File: config.mk
export PLATFORM = ihp-sg13g2
export DESIGN_NAME = muldiv_unit_flat
export DESIGN_NICKNAME = d
export VERILOG_FILES = /design/src/rtl/muldiv_unit_if.sv /design/src/rtl/muldiv_unit.sv /design/src/flat_wrapper.sv
export SDC_FILE = /design/constraint.sdc
export NUM_CORES = 1
export LEC_CHECK = 0
export ABC_AREA = 0
export BUFFER_PORTS_ARGS = -buffer_cell sg13g2_buf_4
export CORE_MARGIN = 20
export CORE_UTILIZATION = 40
export CTS_CLUSTER_DIAMETER = 60
export CTS_CLUSTER_SIZE = 4
export DETAILED_ROUTE_END_ITERATION = 8
export HOLD_SLACK_MARGIN = 0.05
export SETUP_SLACK_MARGIN = 0.05
export SYNTH_ARGS = -nofsm -noshare
export SYNTH_HDL_FRONTEND = slang
export SYNTH_SLANG_ARGS = --single-unit
File: constraint.sdc
create_clock -name clock -period 2.7 [get_ports clock]
set_clock_uncertainty 0.05 [all_clocks]
set_input_delay 0.405 -clock clock [delete_from_list [all_inputs] [get_ports clock]]
set_output_delay 0.405 -clock clock [all_outputs]
set_load 0.005 [all_outputs]
File: src/rtl/muldiv_unit_if.sv
// Request / write-back bundle between the core and the iterative multiply/divide unit.
// Handshake: a request is taken on a rising edge where start=1, flush=0 and busy=0;
// busy then stays high through the one-cycle done/wb_en pulse, and start is ignored meanwhile.
interface muldiv_unit_if #(
  parameter int XLEN       = 32,
  parameter int REG_ADDR_W = 5
);
  logic                  start;
  logic                  flush;
  logic [1:0]            op;
  logic [XLEN-1:0]       operand_a;
  logic [XLEN-1:0]       operand_b;
  logic [REG_ADDR_W-1:0] dest_reg;
  logic                  busy;
  logic                  done;
  logic                  wb_en;
  logic [REG_ADDR_W-1:0] wb_reg;
  logic [XLEN-1:0]       wb_data;
  logic [1:0]            fsm_state;

  modport master (
    output start, flush, op, operand_a, operand_b, dest_reg,
    input  busy, done, wb_en, wb_reg, wb_data, fsm_state
  );

  modport slave (
    input  start, flush, op, operand_a, operand_b, dest_reg,
    output busy, done, wb_en, wb_reg, wb_data, fsm_state
  );
endinterface

File: src/rtl/muldiv_unit.sv
// Iterative unsigned multiply (shift-add) / divide (restoring) unit, one bit per cycle,
// writing its single result back through a register-file write port.
module muldiv_unit #(
  parameter int XLEN       = 32,
  parameter int REG_ADDR_W = 5
) (
  input  logic          clock,
  input  logic          rst,
  muldiv_unit_if.slave  bus
);
  typedef enum logic [1:0] {
    IDLE = 2'd0,
    MUL  = 2'd1,
    DIV  = 2'd2,
    DONE = 2'd3
  } state_t;

  localparam int CNT_W = $clog2(XLEN);

  state_t                state;
  state_t                state_nxt;
  logic [CNT_W-1:0]      count;
  logic [1:0]            op_q;
  logic [REG_ADDR_W-1:0] dest_q;
  logic [XLEN-1:0]       opnd_q;
  logic [2*XLEN-1:0]     acc;
  logic [XLEN-1:0]       rem;

  logic                  accept;
  logic                  div_zero;
  logic                  last_step;
  logic [XLEN:0]         mul_sum;
  logic [XLEN:0]         div_part;
  logic [XLEN:0]         div_diff;

  assign accept    = (state == IDLE) && bus.start && !bus.flush;
  assign div_zero  = bus.op[1] && (bus.operand_b == '0);
  assign last_step = (count == CNT_W'(XLEN - 1));

  // Multiply: acc = {partial high, remaining multiplier bits}; divide: acc low half
  // shifts dividend bits out the top and quotient bits in at the bottom.
  assign mul_sum  = {1'b0, acc[2*XLEN-1:XLEN]} + (acc[0] ? {1'b0, opnd_q} : '0);
  assign div_part = {rem, acc[XLEN-1]};
  assign div_diff = div_part - {1'b0, opnd_q};

  always_ff @(posedge clock or negedge rst) begin
    if (!rst) state <= IDLE;
    else      state <= state_nxt;
  end

  always_comb begin
    state_nxt = state;
    if (bus.flush) begin
      state_nxt = IDLE;
    end else begin
      case (state)
        IDLE:     if (bus.start) state_nxt = div_zero ? DONE : (bus.op[1] ? DIV : MUL);
        MUL, DIV: if (last_step) state_nxt = DONE;
        DONE:     state_nxt = IDLE;
        default:  state_nxt = IDLE;
      endcase
    end
  end

  always_ff @(posedge clock or negedge rst) begin
    if (!rst) begin
      count  <= '0;
      op_q   <= '0;
      dest_q <= '0;
      opnd_q <= '0;
      acc    <= '0;
      rem    <= '0;
    end else if (bus.flush) begin
      count <= '0;
    end else if (accept) begin
      count  <= '0;
      op_q   <= bus.op;
      dest_q <= bus.dest_reg;
      opnd_q <= bus.op[1] ? bus.operand_b : bus.operand_a;
      if (!bus.op[1]) begin
        acc <= {{XLEN{1'b0}}, bus.operand_b};
        rem <= '0;
      end else if (div_zero) begin
        // Preload the divide-by-zero results so DONE reads them like any other.
        acc <= {{XLEN{1'b0}}, {XLEN{1'b1}}};
        rem <= bus.operand_a;
      end else begin
        acc <= {{XLEN{1'b0}}, bus.operand_a};
        rem <= '0;
      end
    end else if (state == MUL) begin
      acc   <= {mul_sum, acc[XLEN-1:1]};
      count <= count + CNT_W'(1);
    end else if (state == DIV) begin
      rem            <= div_diff[XLEN] ? div_part[XLEN-1:0] : div_diff[XLEN-1:0];
      acc[XLEN-1:0]  <= {acc[XLEN-2:0], ~div_diff[XLEN]};
      count          <= count + CNT_W'(1);
    end
  end

  always_comb begin
    bus.busy    = (state != IDLE);
    bus.done    = (state == DONE);
    bus.wb_en   = 1'b0;
    bus.wb_reg  = '0;
    bus.wb_data = '0;
    if (state == DONE) begin
      bus.wb_en  = (dest_q != '0) && !bus.flush;
      bus.wb_reg = dest_q;
      case (op_q)
        2'b00:   bus.wb_data = acc[XLEN-1:0];
        2'b01:   bus.wb_data = acc[2*XLEN-1:XLEN];
        2'b10:   bus.wb_data = acc[XLEN-1:0];
        default: bus.wb_data = rem;
      endcase
    end
  end

  assign bus.fsm_state = state;
endmodule
File: src/flat_wrapper.sv
// flat-port wrapper written by rule: the top's interface ports become plain ports
module muldiv_unit_flat 
#(
  parameter int XLEN       = 32,
  parameter int REG_ADDR_W = 5
)
  (clock, rst, bus_start, bus_flush, bus_op, bus_operand_a, bus_operand_b, bus_dest_reg, bus_busy, bus_done, bus_wb_en, bus_wb_reg, bus_wb_data, bus_fsm_state);
  muldiv_unit_if #(.XLEN(XLEN), .REG_ADDR_W(REG_ADDR_W)) bus_i ();
  input  logic clock;
  input  logic rst;
  input wire logic [$bits(bus_i.start)-1:0] bus_start;
  input wire logic [$bits(bus_i.flush)-1:0] bus_flush;
  input wire logic [$bits(bus_i.op)-1:0] bus_op;
  input wire logic [$bits(bus_i.operand_a)-1:0] bus_operand_a;
  input wire logic [$bits(bus_i.operand_b)-1:0] bus_operand_b;
  input wire logic [$bits(bus_i.dest_reg)-1:0] bus_dest_reg;
  output wire logic [$bits(bus_i.busy)-1:0] bus_busy;
  output wire logic [$bits(bus_i.done)-1:0] bus_done;
  output wire logic [$bits(bus_i.wb_en)-1:0] bus_wb_en;
  output wire logic [$bits(bus_i.wb_reg)-1:0] bus_wb_reg;
  output wire logic [$bits(bus_i.wb_data)-1:0] bus_wb_data;
  output wire logic [$bits(bus_i.fsm_state)-1:0] bus_fsm_state;
  assign bus_i.start = bus_start;
  assign bus_i.flush = bus_flush;
  assign bus_i.op = bus_op;
  assign bus_i.operand_a = bus_operand_a;
  assign bus_i.operand_b = bus_operand_b;
  assign bus_i.dest_reg = bus_dest_reg;
  assign bus_busy = bus_i.busy;
  assign bus_done = bus_i.done;
  assign bus_wb_en = bus_i.wb_en;
  assign bus_wb_reg = bus_i.wb_reg;
  assign bus_wb_data = bus_i.wb_data;
  assign bus_fsm_state = bus_i.fsm_state;
  muldiv_unit #(.XLEN(XLEN), .REG_ADDR_W(REG_ADDR_W)) u_core (.clock(clock), .rst(rst), .bus(bus_i));
endmodule
File: ihp-sg13g2_excerpts/config.mk
# Some lines of ihp-sg13g2/config.mk
# The design's config.mk overrides what is set with ?=.
export DONT_USE_CELLS += \
sg13g2_lgcp_1 \
sg13g2_sighold \
sg13g2_slgcp_1 \
sg13g2_dfrbp_2
export IO_PLACER_V ?= Metal2
export IO_PLACER_H ?= Metal3
export MIN_ROUTING_LAYER    ?= Metal2
export MAX_ROUTING_LAYER    ?= Metal5
File: ihp-sg13g2_excerpts/tech.lef
# Some lines of ihp-sg13g2/lef/sg13g2_tech.lef
LAYER Metal2
  TYPE ROUTING ;
  DIRECTION VERTICAL ;
  PITCH 0.48 ;
  WIDTH 0.20 ;
END Metal2
LAYER Metal3
  TYPE ROUTING ;
  DIRECTION HORIZONTAL ;
  PITCH 0.42 ;
  WIDTH 0.20 ;
END Metal3
LAYER Metal4
  TYPE ROUTING ;
  DIRECTION VERTICAL ;
  PITCH 0.48 ;
  WIDTH 0.20 ;
END Metal4
LAYER Metal5
  TYPE ROUTING ;
  DIRECTION HORIZONTAL ;
  PITCH 0.42 ;
  WIDTH 0.20 ;
END Metal5
# Some lines of ihp-sg13g2/lef/sg13g2_stdcell.lef
SITE CoreSite
  CLASS CORE ;
  SIZE 0.48 BY 3.78 ;
END CoreSite
File: ihp-sg13g2_excerpts/setRC.tcl
# Some lines of ihp-sg13g2/setRC.tcl
# kohm/um and pF/um, for estimates until the routed wires are extracted.
set_layer_rc -layer Metal2 -resistance 2.53519E-03 -capacitance 1.69121E-04
set_layer_rc -layer Metal3 -resistance 1.54329E-03 -capacitance 1.82832E-04
set_layer_rc -layer Metal4 -resistance 6.31424E-04 -capacitance 1.66454E-04
set_layer_rc -layer Metal5 -resistance 6.84051E-04 -capacitance 8.57431E-05
set_wire_rc -signal -resistance 2.07259E-03 -capacitance 1.73072E-04
set_wire_rc -clock -resistance 2.48603E-03 -capacitance 1.44812E-04
File: ihp-sg13g2_excerpts/cells.lib
/* Parts of the Liberty data used for synthesis and timing (excerpt, values as in the source).
   Cells: for some kinds of gate, the type with the most instances after synthesis of the first run.
   It also covers part of the worst setup path after synthesis of the first run. Some of that path's
   arcs have their delay table, with only the index points near the path's slews and loads. Of an
   arc's conditions, only those that set its delay on the path are kept. Everything else is left
   out. */
/* ihp-sg13g2/lib/sg13g2_stdcell_typ_1p20V_25C.lib */
library (sg13g2_stdcell_typ_1p20V_25C) {
  delay_model : table_lookup;
  capacitive_load_unit (1,pf);
  leakage_power_unit : "1pW";
  time_unit : "1ns";
  voltage_unit : "1V";
  nom_temperature : 25;
  nom_voltage : 1.2;
  operating_conditions (sg13g2_stdcell_typ_1p20V_25C) {
    process : 1;
    temperature : 25;
    voltage : 1.2;
  }
  lu_table_template (TIMING_DELAY_7x7ds1) {
    variable_1 : input_net_transition;
    variable_2 : total_output_net_capacitance;
  }
  cell (sg13g2_a221oi_1) {
    area : 14.5152;
    pin (Y) {
      direction : "output";
      function : "!((A1*A2)+(B1*B2)+C1)";
      timing () {
        related_pin : "B2";
        timing_sense : negative_unate;
        timing_type : combinational;
        when : "(A1 * !A2 * B1 * !C1)";
        cell_rise (TIMING_DELAY_7x7ds1) {
          index_1 ("0.0186, 0.0966");
          index_2 ("0.001, 0.0234");
          values ( \
            "0.107336, 0.3069", \
            "0.136267, 0.33759" \
          );
        }
      }
    }
    pin (A1) {
      direction : "input";
      capacitance : 0.00296655;
    }
    pin (A2) {
      direction : "input";
      capacitance : 0.00300247;
    }
    pin (B1) {
      direction : "input";
      capacitance : 0.00292453;
    }
    pin (B2) {
      direction : "input";
      capacitance : 0.00302059;
    }
    pin (C1) {
      direction : "input";
      capacitance : 0.0028559;
    }
  }
  cell (sg13g2_buf_1) {
    area : 7.2576;
    cell_leakage_power : 110.317;
    pin (X) {
      direction : "output";
      function : "A";
    }
    pin (A) {
      direction : "input";
      capacitance : 0.00226339;
    }
  }
  cell (sg13g2_buf_16) {
    area : 45.36;
    pin (X) {
      direction : "output";
      function : "A";
      timing () {
        related_pin : "A";
        timing_sense : positive_unate;
        timing_type : combinational;
        cell_fall (TIMING_DELAY_7x7ds1) {
          index_1 ("0.0186, 0.0966, 0.174");
          index_2 ("0.001, 0.3744");
          values ( \
            "0.0631229, 0.12956", \
            "0.100157, 0.167888", \
            "0.124746, 0.194519" \
          );
        }
      }
    }
    pin (A) {
      direction : "input";
      capacitance : 0.0170499;
    }
  }
  cell (sg13g2_dfrbpq_1) {
    area : 48.9888;
    cell_leakage_power : 510.516;
    pin (Q) {
      direction : "output";
      function : "IQ";
      timing () {
        related_pin : "CLK";
        timing_sense : non_unate;
        timing_type : rising_edge;
        cell_fall (TIMING_DELAY_7x7ds1) {
          index_1 ("0.0186, 0.0966, 0.174");
          index_2 ("0.001, 0.0234");
          values ( \
            "0.154285, 0.209118", \
            "0.191894, 0.246853", \
            "0.217177, 0.272107" \
          );
        }
      }
    }
    pin (CLK) {
      direction : "input";
      capacitance : 0.00276968;
    }
    pin (D) {
      direction : "input";
      capacitance : 0.00141962;
    }
    pin (RESET_B) {
      direction : "input";
      capacitance : 0.00508666;
    }
    ff (IQ,IQN) {
      clear : "RESET_B'";
      clocked_on : "CLK";
      next_state : "D";
    }
  }
  cell (sg13g2_nand2_1) {
    area : 7.2576;
    cell_leakage_power : 81.2456;
    pin (Y) {
      direction : "output";
      function : "!(A*B)";
    }
    pin (A) {
      direction : "input";
      capacitance : 0.00288593;
    }
    pin (B) {
      direction : "input";
      capacitance : 0.00297812;
    }
  }
  cell (sg13g2_nand3b_1) {
    area : 12.7008;
    pin (Y) {
      direction : "output";
      function : "!(!A_N*B*C)";
      timing () {
        related_pin : "C";
        timing_sense : negative_unate;
        timing_type : combinational;
        cell_fall (TIMING_DELAY_7x7ds1) {
          index_1 ("0.0186, 0.0966, 0.174");
          index_2 ("0.001, 0.0234, 0.039");
          values ( \
            "0.0602347, 0.196311, 0.289526", \
            "0.0852217, 0.226951, 0.320666", \
            "0.10193, 0.253028, 0.347963" \
          );
        }
      }
    }
    pin (A_N) {
      direction : "input";
      capacitance : 0.00222256;
    }
    pin (B) {
      direction : "input";
      capacitance : 0.00297309;
    }
    pin (C) {
      direction : "input";
      capacitance : 0.00298984;
    }
  }
  cell (sg13g2_nor2_1) {
    area : 7.2576;
    cell_leakage_power : 82.9235;
    pin (Y) {
      direction : "output";
      function : "!(A+B)";
    }
    pin (A) {
      direction : "input";
      capacitance : 0.00304068;
    }
    pin (B) {
      direction : "input";
      capacitance : 0.00291906;
    }
  }
  cell (sg13g2_nor4_1) {
    area : 10.8864;
    pin (Y) {
      direction : "output";
      function : "!(A+B+C+D)";
      timing () {
        related_pin : "A";
        timing_sense : negative_unate;
        timing_type : combinational;
        cell_rise (TIMING_DELAY_7x7ds1) {
          index_1 ("0.0186, 0.0966");
          index_2 ("0.001, 0.0234");
          values ( \
            "0.11587, 0.382602", \
            "0.141161, 0.408673" \
          );
        }
      }
    }
    pin (A) {
      direction : "input";
      capacitance : 0.00298675;
    }
    pin (B) {
      direction : "input";
      capacitance : 0.003003;
    }
    pin (C) {
      direction : "input";
      capacitance : 0.00297233;
    }
    pin (D) {
      direction : "input";
      capacitance : 0.00283259;
    }
  }
  cell (sg13g2_o21ai_1) {
    area : 9.072;
    cell_leakage_power : 126.64;
    pin (Y) {
      direction : "output";
      function : "!((A1+A2)*B1)";
    }
    pin (A1) {
      direction : "input";
      capacitance : 0.00337155;
    }
    pin (A2) {
      direction : "input";
      capacitance : 0.0033406;
    }
    pin (B1) {
      direction : "input";
      capacitance : 0.00320963;
    }
  }
  cell (sg13g2_xor2_1) {
    area : 14.5152;
    pin (X) {
      direction : "output";
      function : "(A^B)";
      timing () {
        related_pin : "B";
        timing_sense : positive_unate;
        timing_type : combinational;
        when : "!A";
        cell_fall (TIMING_DELAY_7x7ds1) {
          index_1 ("0.0186, 0.0966");
          index_2 ("0.001, 0.0234, 0.039");
          values ( \
            "0.0809645, 0.141876, 0.177067", \
            "0.112178, 0.174534, 0.210026" \
          );
        }
      }
    }
    pin (A) {
      direction : "input";
      capacitance : 0.00574527;
    }
    pin (B) {
      direction : "input";
      capacitance : 0.00513561;
    }
  }
}
# ---- After elaboration in Yosys (flattened, before gate mapping)
# Cells that the tools add are included.
dict set report totals {
  register_bits 142
  latch_bits 0
  mem_bits_rw 0
  romBits 0
  inputBits 75
  n_memories 0
}
dict set report classes {
  n_addsub 3
  mul 0
  n_div 0
  order_cmp 0
  eq_ne 9
  shifts 0
  n_mux 28
  n_bitwise 2
  reduce_logical 21
}
# operator n
set op_table {}
lappend op_table {{$mux 32} 13}
lappend op_table {{$mux 64} 2}
lappend op_table {{$pmux 32 s2} 1}
lappend op_table {{$add 32x33->33} 1}
lappend op_table {{$sub 33x32->33} 1}
lappend op_table {{$logic_not 32->1} 1}
lappend op_table {{$mux 5} 5}
lappend op_table {{$mux 2} 5}
lappend op_table {{$reduce_and 2->1} 4}
lappend op_table {{$eq 2x2->1 const B} 3}
lappend op_table {{$pmux 2 s3} 1}
lappend op_table {{$reduce_bool 2->1} 3}
lappend op_table {{$add 5x1->5 const B} 1}
lappend op_table {{$eq 5x5->1 const B} 1}
lappend op_table {{$reduce_bool 5->1} 1}
lappend op_table {{$eq 2x1->1 const B} 2}
lappend op_table {{$logic_and 1x1->1} 4}
lappend op_table {{$logic_not 2->1} 2}
lappend op_table {{$reduce_bool 4->1} 1}
lappend op_table {{$reduce_or 2->1} 2}
lappend op_table {{$ne 3x2->1 const B} 1}
lappend op_table {{$ne 3x3->1 const B} 1}
lappend op_table {{$reduce_and 3->1} 1}
lappend op_table {{$reduce_bool 3->1} 1}
lappend op_table {{other kinds (4)} 5}

# ---- Logic depth before layout (Yosys ltp)
# Gate-level depths: netlist of the first run.
dict set report depth {
  depth_word 6
  mapped_depth 19
  depth_no_buf 13
}

# ---- Worst setup path before layout of the first run
# Ideal clock, no wire load.
dict set report synth_timing {
  path_kind {flip-flop to flip-flop}
  startpoint {register u_core.opnd_q[10]}
  endpoint {register u_core.rem[21]}
  setup_time_ns 0.138
  arrival_ns 2.148
  setup_slack_ns 0.364
  path_stages_with_launch 19
  path_cell_list {dfrbpq_1 -> buf_8 -> xor2_1 -> nor4_1 -> nand3b_1 -> nor4_2 -> o21ai_1 -> buf_4 -> a221oi_1 -> nor3_2 -> nor3_2 -> buf_8 -> a221oi_1 -> nand3b_1 -> buf_4 -> buf_16 -> nor4_2 -> xnor2_1 -> a221oi_1}
}
dict set report synth_via {
  elab_chain_cells 5
}
# item line
set synth_rtl {}
lappend synth_rtl {{start, declared} muldiv_unit.sv:25} ;# logic [XLEN-1:0] opnd_q;
lappend synth_rtl {{start signal, assigned} muldiv_unit.sv:79} ;# opnd_q <= bus.op[1] ? bus.operand_b : bus.operand_a;
lappend synth_rtl {{$sub 33x32->33} muldiv_unit.sv:44} ;# assign div_diff = div_part - {1'b0, opnd_q};
lappend synth_rtl {{$mux 32} muldiv_unit.sv:95} ;# rem <= div_diff[XLEN] ? div_part[XLEN-1:0] : div_diff[XLEN-1:0];
lappend synth_rtl {{$mux 32} muldiv_unit.sv:94} ;# end else if (state == DIV) begin
lappend synth_rtl {{$mux 32} muldiv_unit.sv:91} ;# end else if (state == MUL) begin
lappend synth_rtl {{$mux 32} muldiv_unit.sv:75} ;# end else if (accept) begin
lappend synth_rtl {{end signal, assigned} muldiv_unit.sv:86} ;# rem <= bus.operand_a;
lappend synth_rtl {{end signal, assigned} muldiv_unit.sv:95}
lappend synth_rtl {{end, declared} muldiv_unit.sv:27} ;# logic [XLEN-1:0] rem;
# Every way passes these cells. The select of a mux whose other input is x is not followed.
# A chain may end at the register's enable or synchronous reset.

# ---- Worst setup path in the final report of the first run
dict set report layout_timing {
  startpoint {register u_core.rem[3]}
  endpoint {register u_core.rem[10]}
}
dict set report layout_via {
  elab_chain_cells 5
}
# item line
set layout_rtl {}
lappend layout_rtl {{$sub 33x32->33} muldiv_unit.sv:44}
lappend layout_rtl {{$mux 32} muldiv_unit.sv:95}
lappend layout_rtl {{$mux 32} muldiv_unit.sv:94}
lappend layout_rtl {{$mux 32} muldiv_unit.sv:91}
lappend layout_rtl {{$mux 32} muldiv_unit.sv:75}
# Every way passes these cells. The select of a mux whose other input is x is not followed.

# ---- The excerpt's cells in the synthesized netlist of the first run
# lib_cell n area_um2
set synth_cell_usage {}
lappend synth_cell_usage {o21ai_1 261 2367.8}
lappend synth_cell_usage {buf_1 187 1357.2}
lappend synth_cell_usage {nand2_1 151 1095.9}
lappend synth_cell_usage {nor2_1 151 1095.9}
lappend synth_cell_usage {dfrbpq_1 142 6956.4}
lappend synth_cell_usage {a221oi_1 66 958.0}
lappend synth_cell_usage {nand3b_1 37 469.9}
lappend synth_cell_usage {xor2_1 29 420.9}
lappend synth_cell_usage {nor4_1 16 174.2}
lappend synth_cell_usage {buf_16 2 90.7}
lappend synth_cell_usage {{other types (27)} 780 8301.1}
lappend synth_cell_usage {total 1822 23288.0}

# ---- Worst setup path after synthesis of the first run, arc by arc
# Ideal clock, no wire load.
dict set report synth_launch {
  path_kind {flip-flop to flip-flop}
  launch_clock_arrival_ns 0.0000
}
# lib_cell arc edges in_slew_ns fanout output_load_pF arc_delay_ns out_arrival_ns
set synth_path_arcs {}
lappend synth_path_arcs {dfrbpq_1 {CLK -> Q} {rise -> fall} 0.0000 1 0.0084 0.1635 0.1635}
lappend synth_path_arcs {buf_8 {A -> X} {fall -> fall} 0.0358 9 0.0301 0.0815 0.2450}
lappend synth_path_arcs {xor2_1 {B -> X} {fall -> fall} 0.0273 1 0.0030 0.0900 0.3350}
lappend synth_path_arcs {nor4_1 {A -> Y} {fall -> rise} 0.0410 2 0.0062 0.1855 0.5205}
lappend synth_path_arcs {nand3b_1 {C -> Y} {rise -> fall} 0.1669 2 0.0086 0.1516 0.6721}
lappend synth_path_arcs {nor4_2 {A -> Y} {fall -> rise} 0.1120 1 0.0033 0.1538 0.8259}
lappend synth_path_arcs {o21ai_1 {B1 -> Y} {rise -> fall} 0.0988 1 0.0036 0.0646 0.8905}
lappend synth_path_arcs {buf_4 {A -> X} {fall -> fall} 0.0476 5 0.0147 0.0859 0.9765}
lappend synth_path_arcs {a221oi_1 {A1 -> Y} {fall -> rise} 0.0273 2 0.0088 0.1796 1.1560}
lappend synth_path_arcs {nor3_2 {B -> Y} {rise -> fall} 0.1784 4 0.0179 0.1036 1.2596}
lappend synth_path_arcs {nor3_2 {B -> Y} {fall -> rise} 0.0696 1 0.0087 0.1157 1.3753}
lappend synth_path_arcs {buf_8 {A -> X} {rise -> rise} 0.0950 7 0.0250 0.1025 1.4778}
lappend synth_path_arcs {a221oi_1 {C1 -> Y} {rise -> fall} 0.0294 1 0.0022 0.0315 1.5093}
lappend synth_path_arcs {nand3b_1 {A_N -> Y} {fall -> fall} 0.0656 1 0.0036 0.1108 1.6202}
lappend synth_path_arcs {buf_4 {A -> X} {fall -> fall} 0.0619 3 0.0277 0.1018 1.7220}
lappend synth_path_arcs {buf_16 {A -> X} {fall -> fall} 0.0370 10 0.0692 0.0841 1.8061}
lappend synth_path_arcs {nor4_2 {A -> Y} {fall -> rise} 0.0294 1 0.0051 0.1394 1.9455}
lappend synth_path_arcs {xnor2_1 {B -> Y} {rise -> fall} 0.1146 1 0.0030 0.0808 2.0262}
lappend synth_path_arcs {a221oi_1 {B2 -> Y} {fall -> rise} 0.0473 1 0.0014 0.1216 2.1479}
dict set report synth_capture {
  arrival_ns 2.1479
  required_ns 2.5118
  setup_slack_ns 0.3639
}

==> results of run 1 <==
[state kept, by name, summed over array words and instances, names as in the netlist]
name,count
u_core.opnd_q,32
u_core.dest_q,5
u_core.rem,32
u_core.op_q,2
u_core.bus.fsm_state,2
u_core.acc,64
u_core.count,5
[final cells by class]
type	count	share of cell area
multi-input cells	1376	0.518
flip-flops and latches	142	0.259
repair buffers	416	0.152
clock buffers	49	0.0558
inverters	63	0.0128
clock inverters	14	0.00282
[cell families after synthesis]
group | synth area share
DFF | 0.299
and+or+nand+nor | 0.284
AOI/OAI and AO/OA | 0.222
muxes | 0.0210
xor gates and xnor gates | 0.0679
buffers and inverters | 0.106
[through the flow]
stage	setup slack [ns]	area, sq um	TNS, ns	utilization
floorplan	0.364	23300	0	-
global placement	0.120	24800	0	0.433
detailed placement	0.0273	24800	0	0.433
CTS	0.0501	26400	0	0.461
global route	-0.161	27000	-1.77	0.470
finish	-0.0102	27000	-0.0102	0.470
[layer usage]
metal	global-route usage	up-vias
Metal3	0.174	594
Metal4	0.00233	9
Metal2	0.243	6682
Metal1	-	6825
Metal5	0	-
[timing repair]
action | CTS | global route
pin swaps | 4 | 60
setup buffers | 1 | 39
hold endpoints to repair | 0 | 0
endpoints found under the setup margin | 9 | 37
resized for setup | 2 | 47
[power groups by stage]
stage	sequential (W)	combinational, W	clock, W
global route	0.00427	0.00553	0.00271
finish	0.00421	0.00510	0.00261
global placement	0.00420	0.00445	0
floorplan	0.00378	0.00400	0
detailed placement	0.00421	0.00453	0
CTS	0.00419	0.00459	0.00261
[placed cells by master, fill, tap and decap left out, drive strengths merged, types with 13 or more instances in the layout]
cell,synthesis,layout
a21o,24,24
a21oi,117,117
a221oi,66,66
a22oi,43,43
and2,26,26
and3,13,13
buf,241,465
dfrbpq,142,142
inv,63,77
mux2,27,27
nand2,151,151
nand2b,96,96
nand3,95,95
nand3b,37,37
nor2,152,152
nor2b,42,42
nor3,51,51
nor4,27,27
o21ai,261,261
or2,16,16
xnor2,80,80
xor2,29,29
[worst max path at each step]
stage                                end  cells past startpoint  slack [ns]         startpoint
after detailed placement  u_core.rem[13]                     17        0.03  u_core.opnd_q[10]
after floorplan           u_core.rem[21]                     18        0.36  u_core.opnd_q[10]
final                     u_core.rem[10]                     18       -0.01      u_core.rem[3]
after global placement     u_core.rem[9]                     17        0.12  u_core.opnd_q[10]
after global routing      u_core.rem[10]                     18       -0.16     u_core.rem[13]
after CTS                 u_core.rem[23]                     16        0.05   u_core.opnd_q[0]
==> flow_summary.json, run 1 <==
{
  "status": "complete, but fails checks",
  "violations": "max-fanout violations, negative setup slack",
  "synth.most_common_cell": "o21ai_1",
  "cpMostUsedCell": "a221oi_1",
  "switching_share": 0.357,
  "min_path_type": "in2reg",
  "tightestPinTransition_ns": 0.682,
  "dr_total_vias": 14110,
  "setup_slack_ns": -0.0102,
  "fin_crit_sh": 1.00,
  "syn_to_final_growth_pct": 15.8,
  "wl_metal2_microns": 30500,
  "total_power_w": 0.0119,
  "die-height_microns": 281,
  "fin_nets": 2123,
  "comb_power_share": 0.428,
  "setup_viol_count_final": 1,
  "drv_slew": 0,
  "max_stage_delay_ns": 0.26,
  "grt_pass1_wl_microns": 95800,
  "antenna_found_initial": 0,
  "crit_required_ns": 2.87,
  "yosysSeqAreaShare": 0.299,
  "grt_pass1_vias": 13587,
  "ys.flop_type": "dfrbpq_1",
  "hold_end": "u_core.dest_q[3]",
  "hp-start": "bus_dest_reg[3]",
  "gp_congestion": 0.557,
  "crit_type": "reg2reg",
  "hold_viol_final": 0,
  "finalWirelength_microns": 64600,
  "switchingPower_w": 0.00426,
  "synth.distinct_cells": 37,
  "clk_pin_slew_ns": 0.03,
  "die_area_sq_um": 79100,
  "multiInputGateArea_sq_um": 14000,
  "core_sq_um": 57400,
  "post_synth_main_area_contributors": "dfrbpq_1 30%, o21ai_1 10%, buf_1 5.8%, xnor2_1 5.0%, nand2_1 4.7%",
  "layoutNonFillerInstCount": 2060,
  "drt-initial-drc-count": 1079,
  "power.density_nw_per_um2": 442,
  "slew-limit-headroom": 0.728,
  "cp_top_family": "compound AO/OA/AOI/OAI gates",
  "min_path_cells": 2,
  "fillers": 3498,
  "grt_overflow": 0,
  "r2r-start": "u_core.rem[3]",
  "clk_latency_ns": 0.38,
  "path_max_fanout": 7,
  "max_freq_mhz": 369,
  "htree_levels": 5,
  "synth.avg_cell_area_sq_um": 12.8,
  "timing.rr.end": "u_core.rem[10]",
  "detailed_place_hpwl_microns": 51400,
  "cp_cell_sequence": "nand2b_2 -> o21ai_1 -> a221oi_1 -> o21ai_1 -> o21ai_1 -> buf_1 -> a221oi_1 -> buf_1 -> nor3_2 -> nor3_2 -> a221oi_1 -> nand3b_1 -> buf_2 -> buf_8 -> buf_16 -> nor3_2 -> xnor2_1 -> a221oi_1",
  "holdBufCountCts": 0,
  "highest_layer": "Metal5",
  "diodes": 0,
  "yosysWarnings": 1,
  "track_usage": 0.103,
  "post-place-cells": 1957,
  "route.metal3.wl_microns": 30500,
  "p_int_w": 0.00766,
  "rsz0062_at_grt": "yes",
  "io_pins": 117,
  "final_layout_size_suffix_gt1_frac": 0.127,
  "wl_metal4_microns": 3610,
  "drtAntennaViolNets": 0,
  "drt_pass1_iterations": 5,
  "worstRegToRegCells": 18,
  "vdd_drop_max_uv": 7930,
  "synth-seq-cells": 142,
  "cts-buffers-inserted": 49,
  "n_tap_cell": 0,
  "drc": 0,
  "crit_slowest_cell": "o21ai_1",
  "critPathCaptureType": "flip-flop",
  "regArea_sq_um": 6970,
  "wl_per_cell_microns": 31.4,
  "clkPwrFrac": 0.219,
  "fin_crit_ns": 2.71,
  "power_frac_seq": 0.354,
  "cp-start-kind": "flip-flop",
  "root_buffer": "buf_8",
  "maxCapViolations": 0,
  "r2r_setup_slack_ns": -0.01,
  "total_leakage_power_nw": 2050,
  "start_util": 0.406,
  "netlist_instances": 1822,
  "cp_num_buf_inv": 5,
  "yosysTopAreaCell": "dfrbpq_1",
  "die_w_microns": 281,
  "cts_tree": "built",
  "holdWs_ns": 0.173,
  "syn_area_sq_um": 23300,
  "synthTopCellsByCount": "261 x o21ai_1, 187 x buf_1, 151 x nand2_1, 151 x nor2_1, 142 x dfrbpq_1",
  "via_per_inst": 6.85,
  "synth_nets": 1897,
  "clockBufferDepth": 3,
  "drv_fanout": 1,
  "arrival_ns": 2.88,
  "netlist.area_leader.share": 0.299,
  "row_count": 63,
  "portBuffers": 116,
  "grt_max_degree": 17,
  "cts.sinks": 142
}
Power figures use the tool's default switching activity.
==> run 2: changes to the inputs <==
Clock period 2.7 ns to 2.5 ns, I/O delays scaled along.
==> flow_summary.json, run 2 (synthesized netlist as in run 1, its figures left out) <==
{
  "max_flop_register": "u_core.acc",
  "route.metal3.wl_microns": 30100,
  "largest_reg_flops": 64,
  "vdd_drop_max_uv": 11600,
  "cts-buffers-inserted": 49,
  "dr_total_vias": 14661,
  "crit_type": "reg2reg",
  "die_w_microns": 281,
  "drt-initial-drc-count": 1074,
  "place_area_sq_um": 25500,
  "crit_slowest_cell": "a221oi_1",
  "n_tap_cell": 0,
  "portBuffers": 116,
  "post-place-cells": 2038,
  "r2r_setup_slack_ns": -0.23,
  "final_layout_size_suffix_gt1_frac": 0.129,
  "drv_slew": 0,
  "htree_levels": 5,
  "cts_tree": "built",
  "wl_metal2_microns": 30900,
  "holdWs_ns": 0.140,
  "antenna_found_initial": 0,
  "setup_viol_count_final": 11,
  "row_count": 63,
  "holdBufCountCts": 0,
  "die-height_microns": 281,
  "power.density_nw_per_um2": 473,
  "fin_nets": 2247,
  "track_usage": 0.105,
  "cp_top_family": "buffers and inverters",
  "stdcell_area_sq_um": 28000,
  "diodes": 0,
  "tns_ns": -0.609,
  "setup_slack_ns": -0.232,
  "status": "complete, but fails checks",
  "wl_metal4_microns": 4800,
  "clk_latency_ns": 0.38,
  "highest_layer": "Metal5",
  "maxCapViolations": 0,
  "cts.sinks": 142,
  "io_pins": 117,
  "grt_max_degree": 17,
  "drt_pass1_iterations": 5,
  "clockBufferDepth": 3,
  "slew-limit-headroom": 0.706,
  "cp_num_buf_inv": 20,
  "final_cell_mix": "373 x buf_1, 261 x o21ai_1, 150 x nand2_1",
  "layout_commonest_cell": "buf_1",
  "fin_crit_ns": 2.73,
  "drtAntennaViolNets": 0,
  "layoutNonFillerInstCount": 2184,
  "die_area_sq_um": 79100,
  "crit_required_ns": 2.69,
  "grt_overflow": 0,
  "root_buffer": "buf_8",
  "clk_pin_slew_ns": 0.03,
  "top_regs": "u_core.acc (64), u_core.opnd_q (32), u_core.rem (32)",
  "min_path_type": "in2reg",
  "drv_fanout": 1,
  "hold_viol_final": 0,
  "detailed_place_hpwl_microns": 51700,
  "critPathCaptureType": "flip-flop",
  "max_freq_mhz": 366,
  "max_stage_delay_ns": 0.28,
  "grt_pass1_vias": 13817,
  "total_leakage_power_nw": 2010,
  "finalWirelength_microns": 65900,
  "core_sq_um": 57400,
  "cpMostUsedCell": "buf_1",
  "path_max_fanout": 4,
  "start_util": 0.406,
  "tightestPinTransition_ns": 0.737,
  "syn_to_final_growth_pct": 20.2,
  "rsz0062_at_grt": "yes",
  "violations": "max-fanout violations, negative setup slack",
  "fin_crit_sh": 1.09,
  "via_per_inst": 6.71,
  "arrival_ns": 2.92,
  "total_power_w": 0.0132,
  "gp_congestion": 0.551,
  "cp-start-kind": "flip-flop",
  "wl_per_cell_microns": 30.2,
  "drc": 0,
  "grt_pass1_wl_microns": 97800
}
run 2: cell count changes in the layout (fill, tap and decap cells not counted), sizes merged:
| cell | change |
|---|---|
| buf | +124 |
run 2: area by class of cell:
| cell class | instances | area [sq um] |
|---|---|---|
| Multi-Input combinational cell | 1376 | 14000 |
| Sequential cell | 142 | 6960 |
| Inverter | 63 | 347 |
| Timing Repair Buffer | 540 | 5090 |
| Clock inverter | 14 | 76.2 |
| Fill cell | 3446 | 29400 |
| Clock buffer | 49 | 1500 |
run 2: timing repair:
item,CTS,global route
pin swaps,44,43
resized for setup,22,29
setup endpoints to repair,33,45
setup buffers,34,51
run 2: metrics by stage:
stage                     setup WS (ns)   util
after detailed placement        -0.0784  0.444
after CTS                        0.0242  0.480
final                            -0.232  0.488
after global routing             -0.347  0.488
after global placement         -0.00401  0.444
after floorplan                   0.164      -
run 2: final timing paths:
kind	startpoint	endpoint	cells past startpoint
setup / recovery	u_core.opnd_q[1]	u_core.rem[3]	27
hold / removal	bus_dest_reg[3]	u_core.dest_q[3]	2
setup reg to reg	u_core.opnd_q[1]	u_core.rem[3]	27
hold reg to reg	u_core.count[2]	u_core.count[2]	2
max in group asynchronous	rst	u_core.acc[55]	4
min in group asynchronous	rst	u_core.acc[29]	2
run 2: report_power, final:
group	internal, W	total (W)	switching (W)
Clock	0.00191	0.00281	0.000898
Sequential	0.00394	0.00446	0.000517
Combinational	0.00267	0.00596	0.00329
Total	0.00853	0.0132	0.00470
run 2: per-layer routing:
layer	track usage	vias to the layer above
Metal2	0.249	6874
Metal5	0	-
Metal3	0.173	689
Metal1	-	7088
Metal4	0.00645	10
==> run 3: changes to the inputs <==
Settings changed: CORE_ASPECT_RATIO from default to 1.2.
==> flow_summary.json, run 3 (synthesized netlist as in run 1, its figures left out) <==
{
  "slew-limit-headroom": 0.830,
  "violations": "max-fanout violations, negative setup slack",
  "via_per_inst": 6.74,
  "grt_pass1_vias": 13577,
  "drtAntennaViolNets": 0,
  "drc": 0,
  "fin_nets": 2196,
  "drt_pass1_iterations": 5,
  "cts_tree": "built",
  "cp_cell_sequence": "nor2b_2 -> or4_1 -> or4_1 -> nand4_1 -> buf_4 -> a21oi_2 -> a221oi_1 -> nor2_1 -> a221oi_1 -> o21ai_1 -> nand3b_1 -> buf_8 -> buf_16 -> buf_2 -> nor3_2 -> xnor2_1 -> o21ai_1",
  "power.density_nw_per_um2": 482,
  "diodes": 0,
  "crit_required_ns": 2.69,
  "crit_type": "reg2reg",
  "layoutNonFillerInstCount": 2133,
  "crit_start": "u_core.opnd_q[14]",
  "status": "complete, but fails checks",
  "portBuffers": 116,
  "final_layout_size_suffix_gt1_frac": 0.150,
  "grt_max_degree": 17,
  "route.metal3.wl_microns": 27300,
  "htree_levels": 5,
  "cts.sinks": 142,
  "post-place-cells": 1991,
  "wl_metal2_microns": 31800,
  "drv_slew": 0,
  "vdd_drop_max_uv": 10400,
  "pre_cts_slack_ns": -0.132,
  "largest_reg_flops": 64,
  "multiInputGateArea_sq_um": 14100,
  "rsz0062_at_grt": "yes",
  "tightestPinTransition_ns": 0.427,
  "critPathCaptureType": "flip-flop",
  "fin_crit_ns": 2.63,
  "clk_pin_slew_ns": 0.03,
  "core_sq_um": 57300,
  "die_area_sq_um": 79200,
  "gp_congestion": 0.531,
  "drt-initial-drc-count": 973,
  "drv_fanout": 1,
  "layout_commonest_cell": "buf_1",
  "r2r-start": "u_core.opnd_q[14]",
  "setup_slack_ns": -0.126,
  "io_pins": 117,
  "timing.rr.end": "u_core.rem[12]",
  "crit_slowest_cell": "a221oi_1",
  "clockBufferDepth": 3,
  "dr_total_vias": 14379,
  "start_util": 0.406,
  "max_freq_mhz": 381,
  "min_path_type": "in2reg",
  "wl_per_cell_microns": 30.1,
  "post-route-util": 0.485,
  "setup_viol_count_final": 36,
  "antenna_found_initial": 0,
  "clk_latency_ns": 0.38,
  "max_stage_delay_ns": 0.27,
  "track_usage": 0.103,
  "final_cell_mix": "303 x buf_1, 261 x o21ai_1, 147 x nand2_1",
  "maxCapViolations": 0,
  "cp-start-kind": "flip-flop",
  "worstRegToRegCells": 17,
  "row_count": 69,
  "syn_to_final_growth_pct": 19.5,
  "r2r_setup_slack_ns": -0.13,
  "n_tap_cell": 0,
  "detailed_place_hpwl_microns": 50500,
  "die-height_microns": 304,
  "crit_end": "u_core.rem[12]",
  "regArea_sq_um": 6980,
  "arrival_ns": 2.82,
  "fillers": 3446,
  "finalWirelength_microns": 64100,
  "path_max_fanout": 8,
  "hold_viol_final": 0,
  "max_flop_register": "u_core.acc",
  "cts-buffers-inserted": 49,
  "root_buffer": "buf_8",
  "total_leakage_power_nw": 2010,
  "top_regs": "u_core.acc (64), u_core.opnd_q (32), u_core.rem (32)",
  "grt_overflow": 0,
  "die_w_microns": 260,
  "wl_metal4_microns": 4910,
  "grt_pass1_wl_microns": 95600,
  "fin_crit_sh": 1.05
}
## run 3: cell types whose count changed in the layout (fill, tap and decap cells not counted), moves of 8 or more
cell,before,now
buf_1,373,303
dfrbpq_1,139,131
dfrbpq_2,3,11
buf_2,34,52
## run 3: stage by stage
step           instance area, sq um  setup TNS (ns)  power [W]  hold WS, ns
2_1_floorplan                 23300               0    0.00840        0.227
3_3_place_gp                  25100         -0.0264    0.00955        0.238
3_5_place_dp                  25100           -1.77    0.00966        0.248
4_1_cts                       27100               0     0.0128        0.108
5_1_grt                       27800           -7.56     0.0141       0.0795
6_report                      27800           -2.54     0.0134        0.135
## run 3: how the worst min path moves through the flow
stage | endpoint | slack [ns] | depth (start not counted) | start
2_1_floorplan | u_core.count[3] | 0.23 | 2 | u_core.count[3]
3_3_place_gp | u_core.count[3] | 0.24 | 2 | u_core.count[3]
3_5_place_dp | u_core.count[3] | 0.25 | 2 | u_core.count[3]
4_1_cts | u_core.dest_q[2] | 0.11 | 2 | bus_dest_reg[2]
5_1_grt | u_core.op_q[0] | 0.08 | 2 | bus_op[0]
6_report | u_core.op_q[0] | 0.13 | 2 | bus_op[0]
## run 3: layer usage
| metal | global-route usage | share of wire | up-vias |
|---|---|---|---|
| Metal1 | - | - | 6995 |
| Metal2 | 0.257 | 0.50 | 6722 |
| Metal3 | 0.158 | 0.43 | 650 |
| Metal4 | 0.00909 | 0.077 | 12 |
| Metal5 | 0.000563 | 0.0018 | - |
## run 3: final cells by class
cell class,instances,area share
multi-input combinational,1376,0.506
sequential,142,0.251
timing repair buffer,489,0.174
clock buffer,49,0.0541
inverter,63,0.0125
clock inverter,14,0.00274
## run 3: repair_timing
action | 4_1_cts | 5_1_grt
setup buffers | 40 | 46
setup endpoints to repair | 36 | 44
hold endpoints to repair | 0 | 0
gates resized for setup | 15 | 79
pin swaps | 40 | 78
hold buffers | 0 | 0
## run 3: power by group
part           switching, W  internal, W
clock network      0.000900      0.00192
logic               0.00327      0.00281
registers          0.000555      0.00395
total               0.00472      0.00868
## run 3: critical path, delay by kind of cell, from the launching register on
family | cells | cell delay, ns
AOI/OAI and AO/OA | 5 | 0.87
and+or+nand+nor | 7 | 0.85
buffers and inverters | 4 | 0.41
DFF | 1 | 0.20
xor gates and xnor gates | 1 | 0.11
